**config.mk**
```make
export PLATFORM = asap7
export DESIGN_NAME = uart_cmd_parser
export DESIGN_NICKNAME = d
export VERILOG_FILES = /design/src/rtl/uart_cmd_parser.sv
export SDC_FILE = /design/constraint.sdc
export NUM_CORES = 1
export LEC_CHECK = 0
export ABC_CLOCK_PERIOD_IN_PS = 270
export BUFFER_PORTS_ARGS = -buffer_cell BUFx2_ASAP7_75t_R
export CAP_MARGIN = 20
export CELL_PAD_IN_SITES_DETAIL_PLACEMENT = 1
export CELL_PAD_IN_SITES_GLOBAL_PLACEMENT = 1
export CORE_UTILIZATION = 39
export CORNER = TC
export CTS_CLUSTER_DIAMETER = 8
export DETAILED_ROUTE_END_ITERATION = 8
export PLACE_DENSITY_LB_ADDON = 0.1
export RECOVER_POWER = 50
export SLEW_MARGIN = 20
export SYNTH_ARGS = -nofsm -noshare
export SYNTH_HDL_FRONTEND = slang
export SYNTH_SLANG_ARGS = --single-unit
```
**constraint.sdc**
```tcl
# times in ps, capacitances in fF
create_clock -name CLOCK_100 -period 270 [get_ports CLOCK_100]
set_input_delay 40.5 -clock CLOCK_100 [delete_from_list [all_inputs] [get_ports CLOCK_100]]
set_output_delay 40.5 -clock CLOCK_100 [all_outputs]
set_load 1 [all_outputs]
```
**src/rtl/uart_cmd_parser.sv**
```systemverilog
// rtl/uart_cmd_parser.sv - hex command parser for a UART byte stream with optional echo path
// Collects up to DIGITS hex characters, commits them on CR, flags malformed commands.
// Define UART_CMD_ECHO_EN to compile in the echo FIFO that feeds received bytes back to the UART.
module uart_cmd_parser #(
  parameter int DIGITS     = 4,
  parameter int ECHO_DEPTH = 4
) (
  input  logic                CLOCK_100,
  input  logic                reset,
  input  logic [7:0]          rx_data,
  input  logic                rx_valid,
  output logic [4*DIGITS-1:0] cmd_value,
  output logic                cmd_valid,
  output logic                cmd_error,
  output logic [7:0]          tx_data,
  output logic                tx_send,
  input  logic                tx_busy,
  output logic                echo_ovf
);

  localparam int VW   = 4 * DIGITS;
  localparam int CNTW = $clog2(DIGITS + 1);
  localparam logic [CNTW-1:0] DIGITS_C = CNTW'(DIGITS);
  localparam logic [7:0] CH_CR = 8'h0D;
  localparam logic [7:0] CH_LF = 8'h0A;
  localparam logic [7:0] CH_SP = 8'h20;

  typedef enum logic [1:0] {
    ST_IDLE,
    ST_DIGITS,
    ST_ERROR
  } state_t;

  state_t          state_q;
  logic [VW-1:0]   acc_q;
  logic [VW-1:0]   cmd_value_q;
  logic [CNTW-1:0] count_q;
  logic            cmd_valid_q;
  logic            cmd_error_q;

  logic            is_hex;
  logic            is_cr;
  logic            is_skip;
  logic [3:0]      nibble;

  // Classify the received byte; letters map to 10-15 through their low nibble plus 9
  always_comb begin
    is_hex  = 1'b0;
    nibble  = 4'h0;
    is_cr   = (rx_data == CH_CR);
    is_skip = (rx_data == CH_LF) || (rx_data == CH_SP);
    if (rx_data >= 8'h30 && rx_data <= 8'h39) begin
      is_hex = 1'b1;
      nibble = rx_data[3:0];
    end else if ((rx_data >= 8'h41 && rx_data <= 8'h46) ||
                 (rx_data >= 8'h61 && rx_data <= 8'h66)) begin
      is_hex = 1'b1;
      nibble = rx_data[3:0] + 4'd9;
    end
  end

  // Parser FSM: accumulate digits, commit on CR, swallow everything after a bad byte until CR
  always_ff @(posedge CLOCK_100) begin
    if (reset) begin
      state_q     <= ST_IDLE;
      acc_q       <= '0;
      count_q     <= '0;
      cmd_value_q <= '0;
      cmd_valid_q <= 1'b0;
      cmd_error_q <= 1'b0;
    end else begin
      cmd_valid_q <= 1'b0;
      cmd_error_q <= 1'b0;
      if (rx_valid && !is_skip) begin
        case (state_q)
          ST_IDLE: begin
            if (is_hex) begin
              acc_q   <= VW'(nibble);
              count_q <= CNTW'(1);
              state_q <= ST_DIGITS;
            end else if (!is_cr) begin
              state_q <= ST_ERROR;
            end
          end
          ST_DIGITS: begin
            if (is_hex) begin
              if (count_q < DIGITS_C) begin
                acc_q   <= (acc_q << 4) | VW'(nibble);
                count_q <= count_q + CNTW'(1);
              end else begin
                state_q <= ST_ERROR;
              end
            end else if (is_cr) begin
              cmd_value_q <= acc_q;
              cmd_valid_q <= 1'b1;
              state_q     <= ST_IDLE;
            end else begin
              state_q <= ST_ERROR;
            end
          end
          ST_ERROR: begin
            if (is_cr) begin
              cmd_error_q <= 1'b1;
              state_q     <= ST_IDLE;
            end
          end
          default: state_q <= ST_IDLE;
        endcase
      end
    end
  end

  assign cmd_value = cmd_value_q;
  assign cmd_valid = cmd_valid_q;
  assign cmd_error = cmd_error_q;

`ifdef UART_CMD_ECHO_EN
  localparam int PW = (ECHO_DEPTH > 1) ? $clog2(ECHO_DEPTH) : 1;
  localparam logic [PW:0] DEPTH_C = (PW+1)'(ECHO_DEPTH);

  logic [7:0]    mem_q [ECHO_DEPTH];
  logic [PW-1:0] wr_ptr_q;
  logic [PW-1:0] rd_ptr_q;
  logic [PW:0]   fill_q;
  logic [7:0]    tx_data_q;
  logic          tx_send_q;
  logic          sent_d1_q;
  logic          guard_q;
  logic          echo_ovf_q;

  logic          full;
  logic          pop;
  logic          push;

  // Pop only toward an idle UART with no send outstanding; a pop frees room for a push when full
  always_comb begin
    full = (fill_q == DEPTH_C);
    pop  = (fill_q != '0) && !tx_busy && !guard_q;
    push = rx_valid && (!full || pop);
  end

  // Echo storage; occupancy lives in the pointers so the array itself needs no reset
  always_ff @(posedge CLOCK_100) begin
    if (push) begin
      mem_q[wr_ptr_q] <= rx_data;
    end
  end

  // Echo control: pointers, send strobe, busy guard and sticky overflow flag
  always_ff @(posedge CLOCK_100) begin
    if (reset) begin
      wr_ptr_q   <= '0;
      rd_ptr_q   <= '0;
      fill_q     <= '0;
      tx_data_q  <= 8'h00;
      tx_send_q  <= 1'b0;
      sent_d1_q  <= 1'b0;
      guard_q    <= 1'b0;
      echo_ovf_q <= 1'b0;
    end else begin
      tx_send_q <= pop;
      sent_d1_q <= tx_send_q;
      if (pop) begin
        tx_data_q <= mem_q[rd_ptr_q];
        rd_ptr_q  <= rd_ptr_q + PW'(1);
        guard_q   <= 1'b1;
      end else if (guard_q && !tx_send_q && !sent_d1_q && !tx_busy) begin
        // the UART needs a cycle to raise tx_busy, so busy=0 right after a send is not trusted
        guard_q <= 1'b0;
      end
      if (push) begin
        wr_ptr_q <= wr_ptr_q + PW'(1);
      end
      if (rx_valid && full && !pop) begin
        echo_ovf_q <= 1'b1;
      end
      case ({push, pop})
        2'b10:   fill_q <= fill_q + (PW+1)'(1);
        2'b01:   fill_q <= fill_q - (PW+1)'(1);
        default: fill_q <= fill_q;
      endcase
    end
  end

  assign tx_data  = tx_data_q;
  assign tx_send  = tx_send_q;
  assign echo_ovf = echo_ovf_q;
`else
  logic        unused_tx_busy;
  logic [31:0] unused_echo_depth;

  assign unused_tx_busy    = tx_busy;
  assign unused_echo_depth = ECHO_DEPTH;

  assign tx_data  = 8'h00;
  assign tx_send  = 1'b0;
  assign echo_ovf = 1'b0;
`endif

endmodule

```
==> flow_summary.json, run 1 <==
{
  "fin_ws_ps": 13.9,
  "final_util_pct": 48.0,
  "routed.top_layer": "M5",
  "hp-class": "in2reg",
  "drtAntennaViolNets": 0,
  "stdcell_count": 350,
  "synth_cells": 246,
  "max_freq_ghz": 3.90,
  "wl_m3_um": 255,
  "dieArea_um2": 115,
  "synth_top_area_share_pct": 38.4,
  "row_count": 31,
  "first_pass_iters": 4,
  "period_needed_ps": 256,
  "path_delay_family": "simple AND/OR/NAND/NOR gates",
  "async_reset_ff_share_pct": 0,
  "rsz0062_at_grt": "false",
  "crit_path_end_kind": "register",
  "cts_htree_levels": 2,
  "cts_setup_buffers": 0,
  "holdPathStages": 2,
  "yosys_warnings": 1,
  "arrival_ps": 313,
  "fin_nets": 299,
  "crit_type": "reg2reg",
  "synth_area_per_cell_um2": 0.120,
  "vias": 2159,
  "leakage_nw": 32.7,
  "required_ps": 326,
  "clkTransAtPathRegs_ps": 38,
  "area_delta_synth_final_pct": 17.4,
  "finalPower_uw": 305,
  "cts.repair.resized": 0,
  "maxCapViolations": 0,
  "synth_area_leaders": "DFFHQNx1 (38%), INVx1 (7.4%), OA211x2 (6.7%)",
  "root_buffer": "BUFx2",
  "m2Wirelength_um": 246,
  "startpoint_type": "register",
  "grt_max_degree": 24,
  "slew_headroom_pct": 76.4,
  "drt_iter0_drc": 42,
  "die_h_um": 10.7,
  "io_pins": 40,
  "initial_core_util_pct": 40.9,
  "hold_viol": 0,
  "synthTopCellsByCount": "INVx1 (50), DFFHQNx1 (39), BUFx2 (22)",
  "drive_gt1_share_pct": 34.0,
  "numClockSinks": 39,
  "hpwl_um": 430,
  "setup_tns_ps": 0,
  "holdWs_ps": 12.8,
  "place_inst": 342,
  "grt_pass1_wl_um": 950,
  "dpl-instance-area_um2": 34.0,
  "grt_pass1_vias": 2094,
  "critical_path_depth": 6,
  "clockBufferDepth": 2,
  "drt-total-wl_um": 566,
  "fin_crit_sh_pct": 94.9,
  "yosysUniqueCellTypes": 29,
  "ys_ff_latch": 39,
  "wl_m4_um": 41,
  "syn_area_um2": 29.6,
  "worst_slew_pin_slew_ps": 75.6,
  "synth_most_common_cell": "INVx1",
  "coreArea_um2": 72.3,
  "cts_tree": "done",
  "place_ws_ps": -30.9,
  "diodes": 0,
  "cts_inserted_buffers": 5,
  "max_stage_delay_ps": 73,
  "globalRoute.totalOverflow": 0,
  "path_buf_inv": 2,
  "fin_skew_ps": 5.58,
  "cp_slowest_cell": "DFFHQNx1",
  "routedWlPerCell_um": 1.62,
  "grt_usage_pct": 6.41,
  "power.density_mw_per_mm2": 8760,
  "status": "finished clean",
  "io_buffers": 28,
  "max-vdd-ir-drop_uv": 2540,
  "gp_congestion": 0.516,
  "maxSlewViolCount": 0,
  "reg2reg_depth": 6,
  "synth-main-ff-cell": "DFFHQNx1",
  "yosys.area.top_type": "DFFHQNx1",
  "clkLatencyLatePin_ps": 56,
  "detail_route.vias_per_cell": 6.17,
  "crit_path_cell_trace": "INVx1 -> NAND2x1 -> OR3x1 -> BUFx6f -> OR2x2 -> OA211x2",
  "finish.instance_area_um2": 34.7,
  "dieWidth_um": 10.7,
  "setup_viol": 0,
  "cts_hold_buf": 0,
  "ys_seq_area_share_pct": 38.4,
  "crit_fanout": 23,
  "drc_errors": 0
}
==> final timing paths <==
check / from / end / slack, ps
worst max register to register: state_q[0] / cmd_value[4] / 14
worst max-delay path: state_q[0] / cmd_value[4] / 14
worst min register to register: acc_q[2] / acc_q[2] / 63
worst min-delay path: rx_valid / cmd_error / 13
==> layout make-up <==
class	count	area, µm²
multi-input cells	129	13.8
flip-flops and latches	39	11.4
tie cells	10	0.437
inverters	50	2.19
clock buffers	6	0.569
repair buffers	52	4.42
clock inverters	2	0.175
fillers	518	37.6
well taps	62	1.81
==> state kept, by name (all words and copies together) (netlist names) <==
| name | flops |
|---|---|
| cmd_valid | 1 |
| count_q | 3 |
| state_q | 2 |
| cmd_error | 1 |
| acc_q | 16 |
| cmd_value | 16 |
==> cell families (layout without fill, tap and decap cells) <==
kind of cell | count (synthesis) | count (layout) | share of synthesized area (%)
and+or+nand+nor | 69 | 69 | 23.1
buffers and inverters | 77 | 110 | 14.9
other | 1 | 10 | 0.148
AOI/OAI and AO/OA | 60 | 60 | 23.5
DFF | 39 | 39 | 38.4
==> power breakdown <==
| part | total (mW) | leakage [nW] | internal, mW | switching [mW] |
|---|---|---|---|---|
| Combinational | 0.0314 | 23.3 | 0.0128 | 0.0185 |
| Sequential | 0.172 | 8.54 | 0.171 | 0.00142 |
| Clock | 0.101 | 0.853 | 0.0384 | 0.0625 |
==> worst register-to-register path: cells and delay by family, from the launching register on <==
family / cells / stage delay, ps
compound gates: 1 / 34
flops: 1 / 73
simple gates: 3 / 87
buf+inv: 2 / 64
==> per-layer routing <==
layer | GRT usage, % | vias to the layer above
M7 | 0 | -
M6 | 0 | 0
M5 | 1.95 | 0
M4 | 2.49 | 24
M3 | 11.8 | 84
M2 | 15.1 | 1144
M1 | - | 907
==> cells in the final DEF, fill, tap and decap left out <==
master    netlist  layout
AND2x2          2       2
AND3x1          6       6
AND4x1          6       6
AND5x1          4       4
AO21x1         14      14
AO221x2         1       1
AO32x1          1       1
AOI211x1        5       5
AOI21x1        12      12
AOI221x1        1       1
BUFx10          0       1
BUFx2          22      34
BUFx3           2      18
BUFx6f          3       5
DFFHQNx1       39      39
INVx1          50      50
INVx3           0       1
INVx5           0       1
NAND2x1        11      11
NAND3x1         1       1
NOR2x1          1       1
NOR3x1          1       1
OA211x2        17      17
OA21x2          6       6
OAI21x1         2       2
OAI22x1         1       1
OR2x2          11      11
OR3x1           4       4
OR4x1          15      15
OR5x1           6       6
OR5x2           1       1
TIELOx1         1      10
No activity file was read; power rests on OpenSTA's default activity.
==> inputs of run 2 (changes only) <==
REMOVE_ABC_BUFFERS = 1   (was default)
==> run 2 against run 1 <==
Largest cell class unchanged. Setup slack better by 2.5 ps. Highest routed layer unchanged. Wire length is 2.7% higher. Final area is 3.2% higher. Critical path depth is 2 lower. Via count is 4.4% higher. Combinational power is 5% higher.
==> flow_summary.json, run 2 (synthesis results as in run 1) <==
{
  "final_cell_mix": "INVx1 (50), DFFHQNx1 (39), BUFx2 (37), BUFx3 (25), OA211x2 (17)",
  "min_from": "rx_valid",
  "dpl-instance-area_um2": 35.0,
  "regToRegSetupSlack_ps": 16,
  "globalRoute.totalOverflow": 0,
  "mostFrequentLayoutCell": "INVx1",
  "required_ps": 310,
  "drtAntennaViolNets": 0,
  "grt_pass1_wl_um": 974,
  "crit_type": "reg2reg",
  "gp_congestion": 0.530,
  "routedWlPerCell_um": 1.62,
  "fin_crit_sh_pct": 93.9,
  "path_delay_family": "compound AO/OA/AOI/OAI gates",
  "drc_errors": 0,
  "crit_path_end_kind": "register",
  "worst_slew_pin_slew_ps": 97.5,
  "dieArea_um2": 115,
  "hpwl_um": 439,
  "period_needed_ps": 254,
  "hold_viol": 0,
  "detail_route.vias_per_cell": 6.28,
  "diodes": 0,
  "vias": 2253,
  "cts_tree": "done",
  "startpoint_type": "register",
  "max_stage_delay_ps": 74,
  "cts.repair.resized": 0,
  "max_freq_ghz": 3.94,
  "reg2reg_depth": 4,
  "place_ws_ps": -28.8,
  "io_pins": 40,
  "row_count": 31,
  "setup_viol": 0,
  "finish.instance_area_um2": 35.9,
  "crit_path_cell_trace": "INVx1 -> AO221x1 -> OR4x1 -> AOI21x1",
  "power.density_mw_per_mm2": 9190,
  "dieWidth_um": 10.7,
  "cts_inserted_buffers": 5,
  "fin_skew_ps": 6.53,
  "r2r_start": "state_q[1]",
  "routed.top_layer": "M5",
  "rr_endpoint": "acc_q[4]",
  "crit_fanout": 14,
  "grt_usage_pct": 6.55,
  "maxSlewViolCount": 0,
  "setup_tns_ps": 0,
  "holdPathStages": 2,
  "drive_gt1_share_pct": 35.7,
  "worstSetupStartpoint": "state_q[1]",
  "area_delta_synth_final_pct": 21.2,
  "drt_iter0_drc": 40,
  "drt-total-wl_um": 581,
  "cts_setup_buffers": 0,
  "cts_hold_buf": 0,
  "die_h_um": 10.7,
  "coreArea_um2": 72.3,
  "cp_slowest_cell": "DFFHQNx1",
  "wl_m3_um": 271,
  "maxCapViolations": 0,
  "place_inst": 351,
  "fin_nets": 308,
  "max-vdd-ir-drop_uv": 2800,
  "min_to": "cmd_error",
  "wl_m4_um": 45,
  "path_buf_inv": 1,
  "holdWs_ps": 9.46,
  "arrival_ps": 293,
  "cts_htree_levels": 2,
  "clkLatencyLatePin_ps": 57,
  "slew_headroom_pct": 69.5,
  "fin_ws_ps": 16.4,
  "final_util_pct": 49.6,
  "m2Wirelength_um": 247,
  "grt_pass1_vias": 2215,
  "initial_core_util_pct": 40.9,
  "leakage_nw": 34.3,
  "clkTransAtPathRegs_ps": 40,
  "numClockSinks": 39,
  "finalPower_uw": 330,
  "first_pass_iters": 4,
  "clockBufferDepth": 2,
  "grt_max_degree": 19,
  "stdcell_count": 359,
  "rsz0062_at_grt": "false",
  "status": "finished clean",
  "root_buffer": "BUFx2",
  "hp-class": "in2reg",
  "io_buffers": 28
}
run 2: worst max-delay path by stage:
stage	to	slack, ps	cells past startpoint
floorplan	cmd_value[10]	-47	5
global route	acc_q[4]	10	4
global placement	cmd_value[10]	-27	7
finish	acc_q[4]	16	4
CTS	cmd_value[6]	29	6
detailed placement	cmd_value[6]	-29	7
run 2: final cells by class:
class	instances	area [µm²]
Tie cell	10	0.437
Multi-Input combinational cell	129	13.8
Clock buffer	6	0.802
Sequential cell	39	11.4
Inverter	50	2.19
Tap cell	62	1.81
Timing Repair Buffer	61	5.10
Clock inverter	2	0.394
Fill cell	538	36.5
run 2: power by group:
part,leakage (nW),switching (mW),internal (mW),total [mW]
clock network,1.28,0.0647,0.0600,0.125
logic,24.5,0.0192,0.0137,0.0329
registers,8.54,0.00134,0.171,0.172
run 2: routing by layer:
layer	GRT usage (%)	vias up
M1	-	925
M7	0	-
M3	12.7	88
M2	14.6	1218
M6	0	0
M5	1.91	0
M4	2.60	22
==> inputs of run 3 (changes only) <==
GPL_TIMING_DRIVEN = 0   (was default)
==> run 3 against run 2 <==
Die area is the same. Combinational power decreased by 20%. Global-route usage is essentially flat. Setup slack worse by 11 ps. Non-clock buffer count shrank 28. Final area fell by 6.5%. Total power down 0.85%. Via count shrank 4.7%. Wire length rose by 1.5%. Utilization fell by 3.2 points. Sequential power is essentially flat.
==> flow_summary.json, run 3 (synthesis results as in run 1) <==
{
  "max-vdd-ir-drop_uv": 3380,
  "area_delta_synth_final_pct": 13.3,
  "grtUsagem3_pct": 12.9,
  "setup_viol": 0,
  "regArea_um2": 11.4,
  "globalRoute.totalOverflow": 0,
  "dieWidth_um": 10.7,
  "cp_slowest_cell": "OR5x1",
  "hold_viol": 0,
  "grt_pass1_vias": 2101,
  "detail_route.vias_per_cell": 6.44,
  "power.density_mw_per_mm2": 9750,
  "coreArea_um2": 72.3,
  "initial_core_util_pct": 40.9,
  "cts_inserted_buffers": 5,
  "holdPathStages": 2,
  "drtAntennaViolNets": 0,
  "crit_path_cell_trace": "BUFx2 -> OA21x2 -> OR5x1 -> AO221x2 -> OR4x1 -> AOI21x1",
  "fin_ws_ps": 4.89,
  "status": "finished clean",
  "rsz0062_at_grt": "false",
  "drc_errors": 0,
  "hpwl_um": 377,
  "gp_congestion": 0.509,
  "cts_htree_levels": 2,
  "multi_input_area_um2": 14.2,
  "crit_type": "in2reg",
  "io_buffers": 28,
  "grt_max_degree": 24,
  "clockBufferDepth": 2,
  "drt_iter0_drc": 39,
  "clkLatencyLatePin_ps": 54,
  "die_h_um": 10.7,
  "routedWlPerCell_um": 1.77,
  "use_m4_pct": 2.70,
  "slew_headroom_pct": 56.4,
  "mostFrequentLayoutCell": "INVx1",
  "leakage_nw": 30.7,
  "cts_hold_buf": 0,
  "grt_pass1_wl_um": 961,
  "final_cell_mix": "INVx1 (49), DFFHQNx1 (39), BUFx2 (33), OA211x2 (17), OR4x1 (15)",
  "first_pass_iters": 2,
  "cts_tree": "done",
  "max_freq_ghz": 3.77,
  "max_stage_delay_ps": 73,
  "period_needed_ps": 265,
  "maxSlewViolCount": 0,
  "diodes": 0,
  "grt_usage_pct": 6.59,
  "maxCapViolations": 0,
  "hp-class": "in2reg",
  "clkTransAtPathRegs_ps": 36,
  "dieArea_um2": 115,
  "numClockSinks": 39,
  "crit_path_end_kind": "register",
  "place_ws_ps": -110,
  "fin_skew_ps": 4.39,
  "arrival_ps": 303,
  "fin_nets": 282,
  "fillers": 512,
  "required_ps": 307,
  "drive_gt1_share_pct": 31.0,
  "drt-total-wl_um": 590,
  "reg2reg_depth": 5,
  "root_buffer": "BUFx2",
  "crit_fanout": 14,
  "grt-busiest-layer": "M2",
  "holdWs_ps": 10.7,
  "io_pins": 40,
  "m2_usage_pct": 14.4,
  "fin_crit_sh_pct": 98.2,
  "worst_slew_pin_slew_ps": 140,
  "startpoint_type": "input pin",
  "row_count": 31,
  "vias": 2146
}
## run 3: changes by cell type in the layout (fill, tap and decap cells not counted), moves of 2 or more
cell	before	now
BUFx4f	0	2
BUFx3	25	5
BUFx2	37	33
BUFx6f	4	0
## run 3: per-layer routing
layer / wire length, µm / vias up
M6: 0 / 0
M3: 281 / 90
M1: - / 879
M2: 246 / 1154
M5: 19 / 0
M4: 42 / 23
M7: 0 / -
## run 3: where the power goes
part | internal [mW] | switching (mW)
Sequential | 0.171 | 0.00153
Combinational | 0.00811 | 0.0182
Clock | 0.0689 | 0.0592
Total | 0.248 | 0.0790
## run 3: path summary, 6_finish.rpt
kind,start,endpoint,slack [ps]
hold reg to reg,acc_q[3],acc_q[3],62
setup reg to reg,state_q[0],cmd_value[7],7
setup / recovery,rx_data[1],acc_q[4],5
hold / removal,rx_valid,cmd_error,11
## run 3: final cells by class
class / count / share of cell area (%)
multi-input cells: 131 / 42.3
flip-flops and latches: 39 / 33.9
repair buffers: 33 / 7.39
inverters: 50 / 6.57
well taps: 62 / 5.39
clock buffers: 8 / 3.09
tie cells: 10 / 1.30
## run 3: critical path, delay by kind of cell
kind,cells,cell delay (ps)
simple gates,2,121
buf+inv,1,28
compound gates,3,111
## run 3: stage by stage
stage	cells	cell area [µm²]	utilization [%]	power [mW]	setup TNS, ps
2_1_floorplan	228	27.8	-	0.194	-848
3_3_place_gp	318	31.6	43.7	0.205	-3058
3_5_place_dp	318	31.6	43.7	0.205	-3052
4_1_cts	331	33.4	46.1	0.327	0
5_1_grt	333	33.5	46.4	0.334	0
6_report	333	33.5	46.4	0.327	0
## run 3: timing repair
item / 4_1_cts / 5_1_grt
gates resized for setup: 5 / 0
pin swaps: 2 / 2
cloned: 2 / 0
setup endpoints to repair: 35 / 2
setup buffers: 3 / 2
